## src/rtl/gg_dma_rd2d.sv

```systemverilog
// gg_dma_rd2d: register-programmed 2D-buffer DMA reader.
//
// Walks a DRAM buffer one 4 KiB page per AXI4 read burst. The walk starts at the
// page of base and ends at the page of limit. The last burst is trimmed to end on
// the 128-byte chunk that limit points at. Returned read data is passed straight
// through to an AXI stream. m_last marks the final beat of each buffer pass.
//
// Ports:
//   clk, reset           clock, synchronous active-high reset
//   s_ar*/s_r*           AXI-Lite read channel (register reads)
//   s_aw*/s_w*/s_b*      AXI-Lite write channels (register writes)
//   m_ar*                AXI4 read address channel (4K-aligned bursts)
//   m_r*                 AXI4 read data channel
//   m_valid/m_ready      output stream handshake
//   m_data/m_last        output stream payload and end-of-pass marker
//
// Register map (byte addresses):
//   0x00 control  {28'h0, err, done, cont, go}; a write clears err
//   0x08/0x0C     base  [31:0]/[63:32]
//   0x10/0x14     limit [31:0]/[63:32] (inclusive, last 128-byte chunk)
//   0x18/0x1C     current burst address (read only)
//   other         reads 32'hdead_beef, writes ignored
module gg_dma_rd2d #(
  parameter int unsigned MAX_OUTST = 4,
  parameter int unsigned ADDR_W    = 40
) (
  input  logic                clk,
  input  logic                reset,
  // AXI-Lite read
  input  logic                s_arvalid,
  output logic                s_arready,
  input  logic [7:0]          s_araddr,
  output logic                s_rvalid,
  input  logic                s_rready,
  output logic [31:0]         s_rdata,
  output logic [1:0]          s_rresp,
  // AXI-Lite write
  input  logic                s_awvalid,
  output logic                s_awready,
  input  logic [7:0]          s_awaddr,
  input  logic                s_wvalid,
  output logic                s_wready,
  input  logic [31:0]         s_wdata,
  output logic                s_bvalid,
  input  logic                s_bready,
  output logic [1:0]          s_bresp,
  // AXI4 read address
  output logic                m_arvalid,
  input  logic                m_arready,
  output logic [ADDR_W-1:0]   m_araddr,
  output logic [7:0]          m_arlen,
  output logic [2:0]          m_arsize,
  output logic [3:0]          m_arcache,
  // AXI4 read data
  input  logic                m_rvalid,
  output logic                m_rready,
  input  logic [127:0]        m_rdata,
  input  logic [1:0]          m_rresp,
  input  logic                m_rlast,
  // Output stream
  output logic                m_valid,
  input  logic                m_ready,
  output logic [127:0]        m_data,
  output logic                m_last
);

  localparam int unsigned     PtrW     = (MAX_OUTST > 1) ? $clog2(MAX_OUTST) : 1;
  localparam logic [3:0]      MaxOutst = 4'(MAX_OUTST);
  localparam logic [PtrW-1:0] PtrMax   = PtrW'(MAX_OUTST - 1);
  localparam int unsigned     PageW    = ADDR_W - 12;

  typedef enum logic [1:0] {AIdle, AStart, AValid, ADrain} a_state_e;
  typedef enum logic [0:0] {RIdle, RData}                  r_state_e;
  typedef enum logic [1:0] {WIdle, WWrite, WResp}          w_state_e;

  a_state_e a_state_q, a_state_d;
  r_state_e r_state_q, r_state_d;
  w_state_e w_state_q, w_state_d;

  // Control / status registers
  logic        go_q, go_dly_q, cont_q, err_q;
  logic [63:0] base_q, limit_q;
  logic [7:0]  rd_addr_q;

  // Burst walker state
  logic [ADDR_W-1:0] curr_addr_q;
  logic [7:0]        curr_len_q;
  logic [3:0]        outst_q;

  // One bit per outstanding burst: set when that burst ends its pass
  logic [MAX_OUTST-1:0] last_fifo_q;
  logic [PtrW-1:0]      wr_ptr_q, rd_ptr_q;

  logic             wr_en, go_rise, ar_hs, r_hs, r_last_hs, rd_err, done;
  logic             at_limit;
  logic [PageW-1:0] curr_page, next_page, base_page, lim_page;
  logic [7:0]       last_len;
  logic [31:0]      rd_mux;
  logic [63:0]      curr_addr_ext;

  function automatic logic [PtrW-1:0] ptr_inc(input logic [PtrW-1:0] p);
    return (p == PtrMax) ? '0 : p + 1'b1;
  endfunction

  // ---------------------------------------------------------------------------
  // Shared decode
  // ---------------------------------------------------------------------------
  assign wr_en     = (w_state_q == WWrite);
  assign go_rise   = go_q & ~go_dly_q;
  assign ar_hs     = m_arvalid & m_arready;
  assign r_hs      = m_rvalid & m_ready;
  assign r_last_hs = r_hs & m_rlast;
  assign rd_err    = r_hs & (m_rresp != 2'b00);

  assign curr_page = curr_addr_q[ADDR_W-1:12];
  assign next_page = curr_page + PageW'(1);
  assign base_page = base_q[ADDR_W-1:12];
  assign lim_page  = limit_q[ADDR_W-1:12];
  assign at_limit  = (curr_page == lim_page);
  // Beats-1 of the trimmed final burst: 8 beats per 128-byte chunk
  assign last_len  = {limit_q[11:7], 3'b111};

  // ---------------------------------------------------------------------------
  // Data path: combinational pass-through
  // ---------------------------------------------------------------------------
  assign m_valid  = m_rvalid;
  assign m_rready = m_ready;
  assign m_data   = m_rdata;
  assign m_last   = m_rlast & last_fifo_q[rd_ptr_q];

  // ---------------------------------------------------------------------------
  // Register file
  // ---------------------------------------------------------------------------
  always_ff @(posedge clk) begin
    if (reset) begin
      go_q     <= 1'b0;
      go_dly_q <= 1'b0;
      cont_q   <= 1'b0;
      err_q    <= 1'b0;
      base_q   <= '0;
      limit_q  <= '0;
    end else begin
      go_dly_q <= go_q;
      if (wr_en) begin
        case (s_awaddr)
          8'h00: begin
            go_q   <= s_wdata[0];
            cont_q <= s_wdata[1];
          end
          8'h08:   base_q[31:0]   <= s_wdata;
          8'h0C:   base_q[63:32]  <= s_wdata;
          8'h10:   limit_q[31:0]  <= s_wdata;
          8'h14:   limit_q[63:32] <= s_wdata;
          default: ;
        endcase
      end
      // A bad response in the same cycle as a clear still leaves err set
      if (rd_err) begin
        err_q <= 1'b1;
      end else if (wr_en && (s_awaddr == 8'h00)) begin
        err_q <= 1'b0;
      end
    end
  end

  // ---------------------------------------------------------------------------
  // AXI-Lite read FSM
  // ---------------------------------------------------------------------------
  always_ff @(posedge clk) begin
    if (reset) begin
      r_state_q <= RIdle;
      rd_addr_q <= '0;
    end else begin
      r_state_q <= r_state_d;
      if ((r_state_q == RIdle) && s_arvalid) begin
        rd_addr_q <= s_araddr;
      end
    end
  end

  always_comb begin
    r_state_d = r_state_q;
    unique case (r_state_q)
      RIdle:   if (s_arvalid) r_state_d = RData;
      RData:   if (s_rready)  r_state_d = RIdle;
      default: r_state_d = RIdle;
    endcase
  end

  assign curr_addr_ext = 64'(curr_addr_q);

  always_comb begin
    rd_mux = 32'hdead_beef;
    case (rd_addr_q)
      8'h00:   rd_mux = {28'h0, err_q, done, cont_q, go_q};
      8'h08:   rd_mux = base_q[31:0];
      8'h0C:   rd_mux = base_q[63:32];
      8'h10:   rd_mux = limit_q[31:0];
      8'h14:   rd_mux = limit_q[63:32];
      8'h18:   rd_mux = curr_addr_ext[31:0];
      8'h1C:   rd_mux = curr_addr_ext[63:32];
      default: rd_mux = 32'hdead_beef;
    endcase
  end

  assign s_arready = (r_state_q == RIdle);
  assign s_rvalid  = (r_state_q == RData);
  assign s_rdata   = rd_mux;
  assign s_rresp   = 2'b00;

  // ---------------------------------------------------------------------------
  // AXI-Lite write FSM
  // ---------------------------------------------------------------------------
  always_ff @(posedge clk) begin
    if (reset) begin
      w_state_q <= WIdle;
    end else begin
      w_state_q <= w_state_d;
    end
  end

  always_comb begin
    w_state_d = w_state_q;
    unique case (w_state_q)
      WIdle:   if (s_awvalid && s_wvalid) w_state_d = WWrite;
      WWrite:  w_state_d = WResp;
      WResp:   if (s_bready) w_state_d = WIdle;
      default: w_state_d = WIdle;
    endcase
  end

  // Address and data stay valid through WWrite, so the register write uses them directly
  assign s_awready = (w_state_q == WWrite);
  assign s_wready  = (w_state_q == WWrite);
  assign s_bvalid  = (w_state_q == WResp);
  assign s_bresp   = 2'b00;

  // ---------------------------------------------------------------------------
  // Burst address FSM
  // ---------------------------------------------------------------------------
  always_ff @(posedge clk) begin
    if (reset) begin
      a_state_q <= AIdle;
    end else begin
      a_state_q <= a_state_d;
    end
  end

  always_comb begin
    a_state_d = a_state_q;
    unique case (a_state_q)
      AIdle:   if (go_rise) a_state_d = AStart;
      AStart:  a_state_d = AValid;
      AValid:  if (ar_hs && at_limit) a_state_d = cont_q ? AStart : ADrain;
      ADrain:  if (outst_q == 4'd0) a_state_d = AIdle;
      default: a_state_d = AIdle;
    endcase
  end

  always_comb begin
    m_arvalid = (a_state_q == AValid) && (outst_q < MaxOutst);
    done      = (a_state_q == AIdle) && (outst_q == 4'd0);
  end

  assign m_araddr  = curr_addr_q;
  assign m_arlen   = curr_len_q;
  assign m_arsize  = 3'b100;
  assign m_arcache = 4'b0000;

  always_ff @(posedge clk) begin
    if (reset) begin
      curr_addr_q <= '0;
      curr_len_q  <= '0;
    end else if (a_state_q == AStart) begin
      curr_addr_q <= {base_q[ADDR_W-1:12], 12'h000};
      // A buffer that fits in one page gets a trimmed first burst
      curr_len_q  <= (base_page == lim_page) ? last_len : 8'hFF;
    end else if (ar_hs && !at_limit) begin
      curr_addr_q <= curr_addr_q + ADDR_W'(4096);
      curr_len_q  <= (next_page == lim_page) ? last_len : 8'hFF;
    end
  end

  // Outstanding bursts: issued on AR, retired on the final accepted R beat
  always_ff @(posedge clk) begin
    if (reset) begin
      outst_q <= '0;
    end else begin
      case ({ar_hs, r_last_hs})
        2'b10:   outst_q <= outst_q + 4'd1;
        2'b01:   if (outst_q != 4'd0) outst_q <= outst_q - 4'd1;
        default: ;
      endcase
    end
  end

  // End-of-pass flags follow bursts in issue order; AXI returns bursts of one ID in order
  always_ff @(posedge clk) begin
    if (reset) begin
      last_fifo_q <= '0;
      wr_ptr_q    <= '0;
      rd_ptr_q    <= '0;
    end else begin
      if (ar_hs) begin
        last_fifo_q[wr_ptr_q] <= at_limit;
        wr_ptr_q              <= ptr_inc(wr_ptr_q);
      end
      if (r_last_hs) begin
        rd_ptr_q <= ptr_inc(rd_ptr_q);
      end
    end
  end

endmodule

```

## config.mk

```make
export PLATFORM = ihp-sg13g2
export DESIGN_NAME = gg_dma_rd2d
export DESIGN_NICKNAME = d
export VERILOG_FILES = /design/src/rtl/gg_dma_rd2d.sv
export SDC_FILE = /design/constraint.sdc
export NUM_CORES = 1
export LEC_CHECK = 0
export ABC_CLOCK_PERIOD_IN_PS = 1600
export BUFFER_PORTS_ARGS = -buffer_cell sg13g2_buf_2
export CORE_AREA = 18 18 232 235
export CTS_CLUSTER_DIAMETER = 50
export DETAILED_ROUTE_END_ITERATION = 10
export DIE_AREA = 0 0 250 253
export GPL_TIMING_DRIVEN = 0
export PLACE_DENSITY = 0.78
export SLEW_MARGIN = 5
export SYNTH_ARGS = -nofsm -noshare
export SYNTH_HDL_FRONTEND = slang
export SYNTH_SLANG_ARGS = --single-unit
```

## constraint.sdc

```tcl
create_clock -name clk -period 1.6 [get_ports clk]
set_input_delay 0.48 -clock clk [delete_from_list [all_inputs] [get_ports clk]]
set_output_delay 0.48 -clock clk [all_outputs]
set_load 0.005 [all_outputs]
```

== Yosys cells after proc, flatten, opt, wreduce, memory -nomap -nowiden ==
Cells that the tools add are included.
Storage, ports and cells
  output and inout port bits: 228
  ROM bits: 0
  input port bits: 189
  logic and storage cells: 122
  register bits after elaboration: 205
  RAM bits: 0
  memories: 0
  latch bits: 0
Cells by class
  $add $sub $neg: 6
  magnitude comparators: 4
  shift operators: 0
  div/mod/pow operators: 0
  muxes and demuxes: 29
  equality and inequality tests: 28
  multiply operators: 0
  reduce and logical (&&, ||, !) cells: 28
  bitwise gates (word level): 8
Operators with widths (number)
  32-bit one-hot mux with 7 select lines: 1
  28-bit == test: 3
  40-bit two-way mux: 2
  8-bit by 5-bit == test with 1-bit output (second input constant): 6
  40-bit by 13-bit adder with 40-bit output (second input constant): 1
  8-bit by 4-bit == test with 1-bit output (second input constant): 4
  8-bit two-way mux: 4
  28-bit by 1-bit adder with 28-bit output (second input constant): 1
  8-bit zero test: 2
  2-bit two-way mux: 8
  2-bit AND reduction: 7
  2-bit == test (second input constant): 6
  2-bit != test (second input constant): 5
  1-bit logical AND: 8
  2-bit one-hot mux with 4 select lines: 1
  4-bit one-hot mux with 2 select lines: 1
  2-bit nonzero test: 4
  1-bit bitwise AND: 6
  2-bit by 1-bit == test with 1-bit output (second input constant): 3
  2-bit by 3-bit < comparator with 1-bit output (second input constant): 2
  1-bit two-way mux: 6
  2-bit one-hot mux with 3 select lines: 1
  2-bit by 1-bit adder with 2-bit output (second input constant): 2
  4-bit by 1-bit adder with 4-bit output (second input constant): 1
  16 further kinds: 18

== Logic depth before layout (Yosys ltp) ==
Gate-level depths: netlist of the first run.
  depth in word-level cells: 6
  depth in mapped cells: 11
  mapped depth without buffers: 7

== Worst setup path before layout of the first run ==
Ideal clock, no wire load.
  path type: flip-flop to flip-flop
  start: register curr_addr_q[21] (netlist: m_araddr[21])
  end: register curr_len_q[3] (netlist: m_arlen[3])
  setup time: 0.140 ns
  stages on the path, launching flop included: 12
  arrival: 1.529 ns
  buffers on the path: 4
  setup slack: -0.069 ns
  data required time: 1.460 ns
  period minus slack after synthesis: 1.669 ns
  cells stage by stage: dfrbpq_1 -> buf_16 -> and4_1 -> buf_8 -> nand4_1 -> or3_1 -> buf_4 -> mux2_1 -> nor4_2 -> and4_1 -> buf_8 -> a221oi_1
On the way
  longest elaborated chain between the ends: 5
  elaborated cells on any way between the ends: 9
  those cells by class: 1 x add/sub; 2 x eq/ne; 3 x mux; 3 x reduce/logical
Ends and longest elaborated chain
  start: declaration: line 86  | logic [ADDR_W-1:0] curr_addr_q;
  start signal: assignment: line 275  | curr_addr_q <= {base_q[ADDR_W-1:12], 12'h000};
  start signal: assignment: line 279  | curr_addr_q <= curr_addr_q + ADDR_W'(4096);
  28-bit by 1-bit adder with 28-bit output: line 116  | assign next_page = curr_page + PageW'(1);
  28-bit == test: line 280  | curr_len_q <= (next_page == lim_page) ? last_len : 8'hFF;
  8-bit two-way mux: line 280
  8-bit two-way mux: line 278  | end else if (ar_hs && !at_limit) begin
  8-bit two-way mux: line 274  | end else if (a_state_q == AStart) begin
  end signal: assignment: line 277  | curr_len_q <= (base_page == lim_page) ? last_len : 8'hFF;
  end signal: assignment: line 280
  end: declaration: line 87  | logic [7:0] curr_len_q;
Parallel ways exist; a longest one is shown, timed or not. The select of a mux whose other input is x is not followed.
A chain may end at the register's enable or synchronous reset.

== Worst setup path in the final report of the first run ==
  start: register rd_addr_q[5]
  end: output port s_rdata[4]
On the way
  longest elaborated chain between the ends: 2
  elaborated cells on any way between the ends: 8
  those cells by class: 6 x eq/ne; 1 x mux; 1 x reduce/logical
Ends and longest elaborated chain
  start: declaration: line 83  | logic [7:0] rd_addr_q;
  start signal: assignment: line 176  | rd_addr_q <= s_araddr;
  8-bit by 5-bit == test with 1-bit output, or another cell as far along: line 194  | case (rd_addr_q)
  32-bit one-hot mux with 7 select lines (*): line 194
  end: declaration: line 35  | output logic [31:0] s_rdata,
Every way passes the cells marked *; elsewhere a longest branch is shown, timed or not.

==> metrics.yaml, run 1 <==
status: "finished, violations left"
violations: "fanout limit, setup timing"
synth_most_common_cell: "nand2_1"
tightest_slew_ps: 381
worst-path-stages: 10
dr.pass1.iters: 5
numPortBuffers: 263
core-area_sq_mm: 0.0460
cp.buffers_inverters: 5
place_ws_ps: -648
holdCritPathClass: "input port to register"
synth.top_cells.by_count: "nand2_1, buf_1, dfrbpq_1"
end_kind: "output pin"
grt_max_degree: 17
yosys_warnings: 1
metal2_length_um: 35600
fmax_ghz: 0.440
cp_slowest_cell: "dfrbpq_2"
cts_buffers: 49
worstSetupStartpoint: "rd_addr_q[5]"
synth_top_cell_by_area: "dfrbpq_1"
viasPerCell: 6.22
fin_tns_setup_ps: -26090
p_per_area_mw_per_mm2: 433
wl_metal3_um: 29800
grt_pass1_wl_um: 106000
start_util_pct: 47.0
path_delay_family: "simple AND/OR/NAND/NOR gates"
detail-route-antenna-nets: 0
slowest_delay_ps: 180
clockRootBuffer: "buf_8"
leakagePower_uw: 1.21
layout_worst_path_cycle_share_pct: 142
synth-seq-cells: 191
finalHoldViolCount: 0
drtIter0Drc: 1282
critPathMaxFanout: 4
yosysSeqAreaShare_pct: 43.3
postSynthAreaPerCell_sq_um: 14.2
synth_top_flop_cell: "dfrbpq_1"
r2r_end: "m_araddr[35]"
drive_gt1_share_pct: 26.7
final_cell_area_sq_mm: 0.0307
ir_worst_vdd_uv: 9140
place_congestion: 0.584
rr_worst_depth: 13
taps: 0
via_count: 14100
clock-sinks: 191
finClkSkew_ps: 12.0
grt_pass1_vias: 13400
gr-total-overflow: 0
final-max-slew-violation-count: 0
endpoint: "s_rdata[4]"
area_growth_pct: 41.8
drv_fanout: 1
routed_wl_um: 75100
rrSetupSlack_ps: -320
criticalPathCategory: "register to output pin"
maxCapViolCount: 0
ys_types: 40
reg2reg_from: "limit_q[32]"
rsz0062_at_grt: "yes"
nets: 2448
max_slew_margin_pct: 84.8
dpl.hpwl_um: 56600
wl_per_cell_um: 33.2
fin_ws_ps: -675
dieArea_sq_mm: 0.0633
insertion_delay_ps: 390
grt_usage_pct: 14.9
crit_chain: "nor3_2 -> nand3b_1 -> buf_1 -> nor2_2 -> buf_2 -> buf_8 -> buf_1 -> nand2_1 -> nand3_1 -> buf_2"
rows: 57
num_io_pins: 417
fin_crit_ps: 2270
clockBufferDepth: 3
die_y_um: 253
startpoint_type: "register"
wl_metal4_um: 9380
syn-instance-count: 1518
yosysTopAreaCellShare_pct: 43.3
cts_tree: "built"
worstPathRequired_ps: 1120
synth.area.top_cells: "dfrbpq_1, nand2_1, buf_1"
cts-htree-levels: 5
syn_area_sq_mm: 0.0216
route.detailed.drc: 0
antenna_cells: 0
placed_cell_area_sq_mm: 0.0262
arrival_ps: 1790
fp.dieW_um: 250
finalPower_uw: 13300
setup_viol: 71
clkSlewWorstSetupHoldPaths_ps: 30
antenna_found_initial: 0
logic make-up (layout without fill, tap and decap cells):
kind of cell | count (synthesis) | count (layout) | synth area share, %
AO/OA/AOI/OAI | 302 | 302 | 13.8
XOR/XNOR | 73 | 73 | 4.90
buffers and inverters | 319 | 848 | 12.4
flip-flops | 191 | 191 | 43.3
multiplexers | 14 | 14 | 1.27
other | 2 | 214 | 0.0672
AND/OR/NAND/NOR | 617 | 617 | 24.3
routing by layer:
metal / share of wire [%] / vias to the layer above / track usage (%)
Metal5: 0.32 / - / 0
Metal4: 12 / 40 / 2.56
Metal3: 40 / 1131 / 21.5
Metal2: 47 / 6470 / 37.1
Metal1: - / 6419 / -
cells in the final DEF (no fill, tap or decap), drive strengths merged, types with 34 or more instances in the layout:
cell,n
nand2,339
nor3,44
nand4,40
buf,820
a22oi,74
dfrbpq,191
xor2,38
tiehi,192
xnor2,35
nor2,49
nor4,34
a21oi,163
o21ai,43
worst min-delay path by stage:
stage / startpoint / slack [ps] / depth (start not counted) / to
floorplan: w_state_q[0] / 250 / 1 / w_state_q[0]
global placement: w_state_q[1] / 250 / 1 / w_state_q[0]
detailed placement: w_state_q[1] / 270 / 1 / w_state_q[0]
CTS: s_awvalid / 230 / 3 / w_state_q[0]
global route: s_awvalid / 210 / 3 / w_state_q[0]
finish: s_awvalid / 260 / 3 / w_state_q[0]
power by group:
group          internal (uW)  switching, uW
logic                    998           1030
registers               6610           71.4
clock network           2980           1560
metrics by stage:
step,util [%],hold WS (ps),std cells
2_1_floorplan,-,248,1730
3_3_place_gp,55.5,254,1993
3_5_place_dp,56.8,266,2075
4_1_cts,65.4,234,2232
5_1_grt,66.6,212,2259
6_report,66.6,259,2259
registers in the layout, indices dropped and copies added (netlist names):
register / count
s_rvalid: 1
go_q: 1
err_q: 1
rd_addr_q: 8
w_state_q: 2
rd_ptr_q: 2
base_q: 64
m_araddr: 28
last_fifo_q: 4
outst_q: 4
limit_q: 64
m_arlen: 6
wr_ptr_q: 2
cont_q: 1
a_state_q: 2
go_dly_q: 1
repair_timing:
| action | in CTS | in global routing |
|---|---|---|
| gates cloned | 0 | 0 |
| setup buffers | 137 | 41 |
| hold buffers | 0 | 0 |
| pin swaps | 115 | 70 |
| endpoints found under the hold margin | 0 | 0 |
| resized for setup | 271 | 84 |
| endpoints found under the setup margin | 191 | 172 |
area by class of cell:
type	count	area [sq um]
fill	2181	15400
multi-input combinational	1006	10100
sequential	191	9400
timing repair buffer	502	5400
buffer	269	2530
tie	214	1550
clock buffer	50	1510
inverter	26	147
clock inverter	1	5.44
worst register-to-register path, stage delays in order (launching register included):
cell and delay, ps:
dfrbpq_1 170, buf_1 180, xnor2_1 140, nand3_1 140, buf_1 110, or4_1 240, o21ai_1 130, buf_2 140
buf_8 90, buf_16 70, buf_16 70, nor2_2 30, a221oi_1 180, nor3_1 90
Power figures use the tool's default switching activity.
==> run 2, diff against run 1 <==
--- a/config.mk
+++ b/config.mk
@@ -12,7 +12,7 @@
 export DETAILED_ROUTE_END_ITERATION = 10
 export DIE_AREA = 0 0 250 253
 export GPL_TIMING_DRIVEN = 0
-export PLACE_DENSITY = 0.78
+export PLACE_DENSITY_LB_ADDON = 0.12
 export SLEW_MARGIN = 5
 export SYNTH_ARGS = -nofsm -noshare
 export SYNTH_HDL_FRONTEND = slang
==> metrics.yaml, run 2 (synthesized netlist as in run 1, its figures left out) <==
finalNonFillerCells: 2262  # +0.13%
maxCapViolCount: 0  # unchanged
startpoint_type: "register"
nets: 2450  # +0.082%
sw_frac_of_total_pct: 20.0  # -0.074 points
arrival_ps: 1730  # -60 ps
p_clk_share_pct: 33.9  # -0.4 points
fmax_ghz: 0.453  # +2.9%
gr-total-overflow: 0  # unchanged
switchingPower_uw: 2680  # +0.55%
place_congestion: 0.621  # +6.4%
wl_per_cell_um: 32.7  # -1.5%
placed_cell_area_sq_mm: 0.0262  # unchanged
setup_viol: 67  # -5.6%
clkSlewWorstSetupHoldPaths_ps: 30  # about the same
slowest_delay_ps: 190  # about the same
antenna_cells: 0  # unchanged
clockBufferDepth: 3  # unchanged
taps: 0  # unchanged
via_count: 13500  # -4.1%
drive_gt1_share_pct: 27.4  # +0.67 points
fin_crit_ps: 2210  # -65.1 ps
ir_worst_vdd_uv: 18500  # +100%
finClkSkew_ps: 25.0  # +13.0 ps
core-area_sq_mm: 0.0460  # unchanged
rsz0062_at_grt: "yes"
end_kind: "output pin"
place_inst: 2075  # unchanged
finalHoldViolCount: 0  # unchanged
fin_tns_setup_ps: -24000  # +2090 ps
critPathMaxFanout: 4  # unchanged
violations: "fanout limit, setup timing"
antenna_found_initial: 0  # unchanged
routed_wl_um: 74000  # -1.4%
wl_metal3_um: 32700  # +9.8%
p_comb_share_pct: 16.1  # +0.8 points
final_cell_area_sq_mm: 0.0309  # +0.89%
final-max-slew-violation-count: 0  # unchanged
holdCritPathClass: "input port to register"
grt_max_degree: 17  # unchanged
cp.buffers_inverters: 5  # unchanged
p_per_area_mw_per_mm2: 433  # about the same
cp_slowest_cell: "nand3b_1"
num_io_pins: 417  # unchanged
clock-sinks: 191  # unchanged
cts-htree-levels: 5  # unchanged
layout_worst_path_cycle_share_pct: 138  # -4.1 points
crit_path_frequent_cell: "buf_16"
worstPathRequired_ps: 1120  # about the same
area_growth_pct: 43.1
wl_metal4_um: 6740  # -28%
die_y_um: 253  # unchanged
insertion_delay_ps: 390  # about the same
tightest_slew_ps: 398  # +17.4 ps
p_seq_share_pct: 50.0  # -0.4 points
route.detailed.drc: 0  # unchanged
crit_chain: "nor3_2 -> nand3b_1 -> nand2_1 -> a21o_1 -> buf_8 -> buf_16 -> buf_16 -> buf_16 -> nand4_1 -> buf_2"
drtIter0Drc: 1055  # -18%
status: "finished, violations left"
cts_buffers: 49  # unchanged
dpl.hpwl_um: 57700  # +1.9%
dieArea_sq_mm: 0.0633  # unchanged
start_util_pct: 47.0  # unchanged
clockRootBuffer: "buf_8"
fin_ws_ps: -610  # +65.1 ps
path_delay_family: "simple AND/OR/NAND/NOR gates"
metal2_length_um: 34400  # -3.6%
internal_power_uw: 10700  # +1.0%
layout_commonest_cell: "buf_1"
rrSetupSlack_ps: -260  # +60 ps
rows: 57  # unchanged
criticalPathCategory: "register to output pin"
cts_tree: "built"
grt_pass1_vias: 13000  # -2.7%
fp.dieW_um: 250  # unchanged
leakagePower_uw: 1.17  # -3.0%
place_ws_ps: -729  # -81.2 ps
grt_pass1_wl_um: 103000  # -2.7%
viasPerCell: 5.96  # -4.2%
dr.pass1.iters: 5  # unchanged
final_cell_mix: "buf_1, buf_2, nand2_1"
max_slew_margin_pct: 84.1  # -0.69 points
numPortBuffers: 263  # unchanged
grt_usage_pct: 14.5  # -0.35 points
drv_fanout: 1  # unchanged
detail-route-antenna-nets: 0  # unchanged
run 2: cell types whose count changed in the layout (fill, tap and decap cells not counted), sizes merged:
cell	previous run	this run
buf	820	823
run 2: worst register-to-register path: stages, from the launching register on:
cell and delay, ps:
dfrbpq_1 310, xnor2_1 150, nand4_1 190, or4_1 270
o21ai_1 120, buf_2 120, buf_8 80, buf_8 70
nand2_2 70, buf_8 100, buf_8 70, o21ai_1 110
a221oi_1 70
run 2: per-layer routing:
metal / track usage (%) / part of all wire [%]
Metal2: 34.4 / 46
Metal5: 0.0825 / 0.28
Metal3: 23.3 / 44
Metal4: 1.32 / 9.1
run 2: through the flow:
step	power [uW]	hold WS, ps	util [%]
2_1_floorplan	7470	248	-
3_3_place_gp	8130	256	55.5
3_5_place_dp	8200	269	56.8
4_1_cts	13100	225	65.1
5_1_grt	13800	232	67.2
6_report	13400	264	67.2
run 2: area by class of cell:
class                      count  area [sq um]
fill                        2289         15100
multi-input combinational   1006         10100
sequential                   191          9420
timing repair buffer         509          5560
buffer                       264          2620
tie                          214          1550
clock buffer                  51          1520
inverter                      26           149
clock inverter                 1          5.44
run 2: worst paths after layout:
path                start            to  cells past startpoint
max          rd_addr_q[5]    s_rdata[3]                     10
min             s_awvalid  w_state_q[0]                      3
max reg2reg   limit_q[16]    m_arlen[4]                     12
min reg2reg  w_state_q[1]  w_state_q[0]                      1
run 2: timing repair:
action | 4_1_cts | 5_1_grt
setup buffers | 118 | 53
pin swaps | 102 | 72
gates resized for setup | 276 | 102
endpoints found under the setup margin | 186 | 177
hold buffers | 0 | 0
run 2: power by group through the flow:
stage          clock [uW]  sequential, uW  combinational (uW)
2_1_floorplan           0            6710                 769
6_report             4540            6690                2150
5_1_grt              4780            6690                2300
3_3_place_gp            0            6720                1410
3_5_place_dp            0            6720                1480
4_1_cts              4550            6680                1890
==> run 3, diff against run 2 <==
==> config.mk (replaced) <==
export PLATFORM = ihp-sg13g2
export DESIGN_NAME = gg_dma_rd2d
export DESIGN_NICKNAME = d
export VERILOG_FILES = /design/src/rtl/gg_dma_rd2d.sv
export SDC_FILE = /design/constraint.sdc
export NUM_CORES = 1
export LEC_CHECK = 0
export ABC_AREA = 1
export ABC_CLOCK_PERIOD_IN_PS = 1600
export BUFFER_PORTS_ARGS = -buffer_cell sg13g2_buf_2
export CORE_AREA = 18 18 226 229
export CTS_CLUSTER_DIAMETER = 50
export DETAILED_ROUTE_END_ITERATION = 10
export DIE_AREA = 0 0 244 247
export PLACE_DENSITY_LB_ADDON = 0.12
export SLEW_MARGIN = 5
export SYNTH_ARGS = -nofsm -noshare
export SYNTH_HDL_FRONTEND = slang
export SYNTH_SLANG_ARGS = --single-unit
export TNS_END_PERCENT = 20
==> metrics.yaml, run 3 <==
die_y_um: 247  # -2.4%
criticalPathCategory: "register to register"
clock-sinks: 191  # unchanged
slowest_delay_ps: 210  # +20 ps
grt_usage_pct: 12.1  # -2.4 points
fmax_ghz: 0.438  # -3.1%
synth.top_cells.by_count: "buf_1, inv_1, dfrbpq_1"
area_growth_pct: 29.7
cp_slowest_cell: "dfrbpq_2"
status: "finished, violations left"
insertion_delay_ps: 380  # about the same
drive_gt1_share_pct: 18.9  # -8.4 points
taps: 0  # unchanged
detail-route-antenna-nets: 0  # unchanged
final_cell_mix: "buf_1, inv_1, tiehi"
fin_crit_ps: 2280  # +71.0 ps
cts_buffers: 49  # unchanged
grt.metal4_usage_pct: 0.384  # -0.94 points
grt_max_degree: 17  # unchanged
dieArea_sq_mm: 0.0603  # -4.7%
layout_worst_path_cycle_share_pct: 143  # +4.4 points
finalHoldViolCount: 0  # unchanged
end_kind: "register"
postCtsHoldBufs: 0  # unchanged
leakagePower_uw: 1.18  # +1.3%
yosys_warnings: 1  # unchanged
gr-total-overflow: 0  # unchanged
numPortBuffers: 137  # -48%
worstPathRequired_ps: 1850  # +730 ps
ir_worst_vdd_uv: 21000  # +13%
start_util_pct: 47.4  # +0.41 points
antenna_found_initial: 0  # unchanged
nets: 2139  # -13%
cts-htree-levels: 5  # unchanged
finalPower_uw: 13900  # +4.0%
tightest_slew_ps: 359  # -38.8 ps
final-max-slew-violation-count: 0  # unchanged
clockRootBuffer: "buf_8"
holdCritPathClass: "input port to register"
maxCapViolCount: 0  # unchanged
finClkSkew_ps: 9.53  # -15.4 ps
rows: 55  # -3.5%
dr.pass1.iters: 4  # -1
antenna_cells: 0  # unchanged
ys_types: 30  # -25%
crit_chain: "nand3_1 -> nor3_2 -> nand4_1 -> nor3_2 -> nand4_1 -> nor3_2 -> nand4_1 -> nor3_2 -> nand4_1 -> buf_1 -> nor2_2 -> xnor2_1 -> nand3_1 -> nand2_2 -> a21oi_2"
synth-seq-cells: 191  # unchanged
postSynthAreaPerCell_sq_um: 13.9  # -2.5%
startpoint_type: "register"
max_slew_margin_pct: 85.7  # +1.5 points
p_per_area_mw_per_mm2: 525  # +21%
synth.area.top_cells: "dfrbpq_1, buf_1, o21ai_1"
drtIter0Drc: 643  # -39%
fp.dieW_um: 244  # -2.4%
syn_area_sq_mm: 0.0204  # -5.5%
drv_fanout: 1  # unchanged
viasPerCell: 5.69  # -4.5%
routed_wl_um: 55700  # -25%
via_count: 11100  # -18%
layout_commonest_cell: "buf_1"
synth_top_flop_cell: "dfrbpq_1"
grt_pass1_vias: 11300  # -13%
yosysSeqAreaShare_pct: 45.8  # +2.5 points
clockBufferDepth: 3  # unchanged
place_congestion: 0.571  # -8.1%
synth_most_common_cell: "buf_1"
synth_top_cell_by_area: "dfrbpq_1"
cts_tree: "built"
dpl.hpwl_um: 45300  # -21%
grt_pass1_wl_um: 83100  # -20%
syn-instance-count: 1471  # -3.1%
rsz0062_at_grt: "yes"
arrival_ps: 2530  # +800 ps
clkSlewWorstSetupHoldPaths_ps: 30  # about the same
route.detailed.drc: 0  # unchanged
grtUsagemetal3_pct: 19.5  # -3.8 points
violations: "fanout limit, setup timing"
setup_viol: 68  # +1.5%
fin_ws_ps: -681  # -71.0 ps
place_ws_ps: -662  # +67.4 ps
metal2_usage_pct: 29.3  # -5.2 points
num_io_pins: 417  # unchanged
busiest_layer: "Metal2"
critPathMaxFanout: 5  # +1
yosysTopAreaCellShare_pct: 45.8  # +2.5 points
wl_per_cell_um: 28.5  # -13%
core-area_sq_mm: 0.0431  # -6.3%
==> run 3: cell types whose count changed in the layout (fill, tap and decap cells not counted), moves of 18 or more <==
cell,delta
buf_2,-152
nor4_2,-18
buf_8,-24
dfrbpq_1,+30
a21oi_1,+20
o21ai_1,+140
inv_1,+168
buf_1,-115
and2_1,-18
nand2_1,-234
buf_16,-18
dfrbpq_2,-30
==> run 3: final timing paths <==
check | from | to | slack (ps) | cells past startpoint
setup / recovery | m_araddr[13] | m_arlen[5] | -680 | 15
hold / removal | s_awvalid | w_state_q[0] | 260 | 3
setup reg to reg | m_araddr[13] | m_arlen[5] | -680 | 15
hold reg to reg | w_state_q[0] | w_state_q[0] | 270 | 1
==> run 3: final cells by class <==
cell class              instances  area, sq um
clock inverters                 1         5.44
multi-input cells             819         8230
tie cells                     214         1550
clock buffers                  50         1510
inverters                     201         1120
fillers                      2379        16600
repair buffers                474         4720
flip-flops and latches        191         9360
==> run 3: layer usage <==
layer	wire length [um]	vias up
Metal1	-	5693
Metal2	28800	5064
Metal3	24900	345
Metal4	1930	2
Metal5	1	-
==> run 3: worst max-delay path: cells and delay by family (launching register included) <==
| kind | cells | cell delay [ps] |
|---|---|---|
| XOR/XNOR | 1 | 110 |
| AND/OR/NAND/NOR | 12 | 1650 |
| flip-flops | 1 | 210 |
| buffers and inverters | 1 | 120 |
| AO/OA/AOI/OAI | 1 | 70 |
==> run 3: kinds of logic after synthesis <==
family                 Yosys count  share of synthesized area, %
other                            2                        0.0711
buffers and inverters          459                          14.9
AO/OA/AOI/OAI                  471                          22.3
flip-flops                     191                          45.8
AND/OR/NAND/NOR                278                          12.0
XOR/XNOR                        70                          4.98
==> run 3: power breakdown <==
part,internal (uW),switching [uW]
logic,1170,1370
registers,6740,104
clock network,2980,1560
total,10900,3030
==> run 3: what timing repair did <==
action / 4_1_cts / 5_1_grt
resized for setup: 74 / 28
endpoints found under the hold margin: 0 / 0
pin swaps: 27 / 26
setup buffers: 13 / 7
setup endpoints to repair: 72 / 79
==> run 3: metrics by stage <==
| step | cells | instance area (sq um) | hold slack, ps | setup TNS [ps] | utilization [%] |
|---|---|---|---|---|---|
| after floorplan | 1683 | 22000 | 244 | -9570 | - |
| after global placement | 1882 | 24300 | 261 | -20150 | 56.4 |
| after detailed placement | 1882 | 24300 | 264 | -22300 | 56.4 |
| after CTS | 1946 | 26300 | 243 | -27050 | 61.1 |
| after global routing | 1950 | 26500 | 231 | -35640 | 61.5 |
| final | 1950 | 26500 | 264 | -24370 | 61.5 |
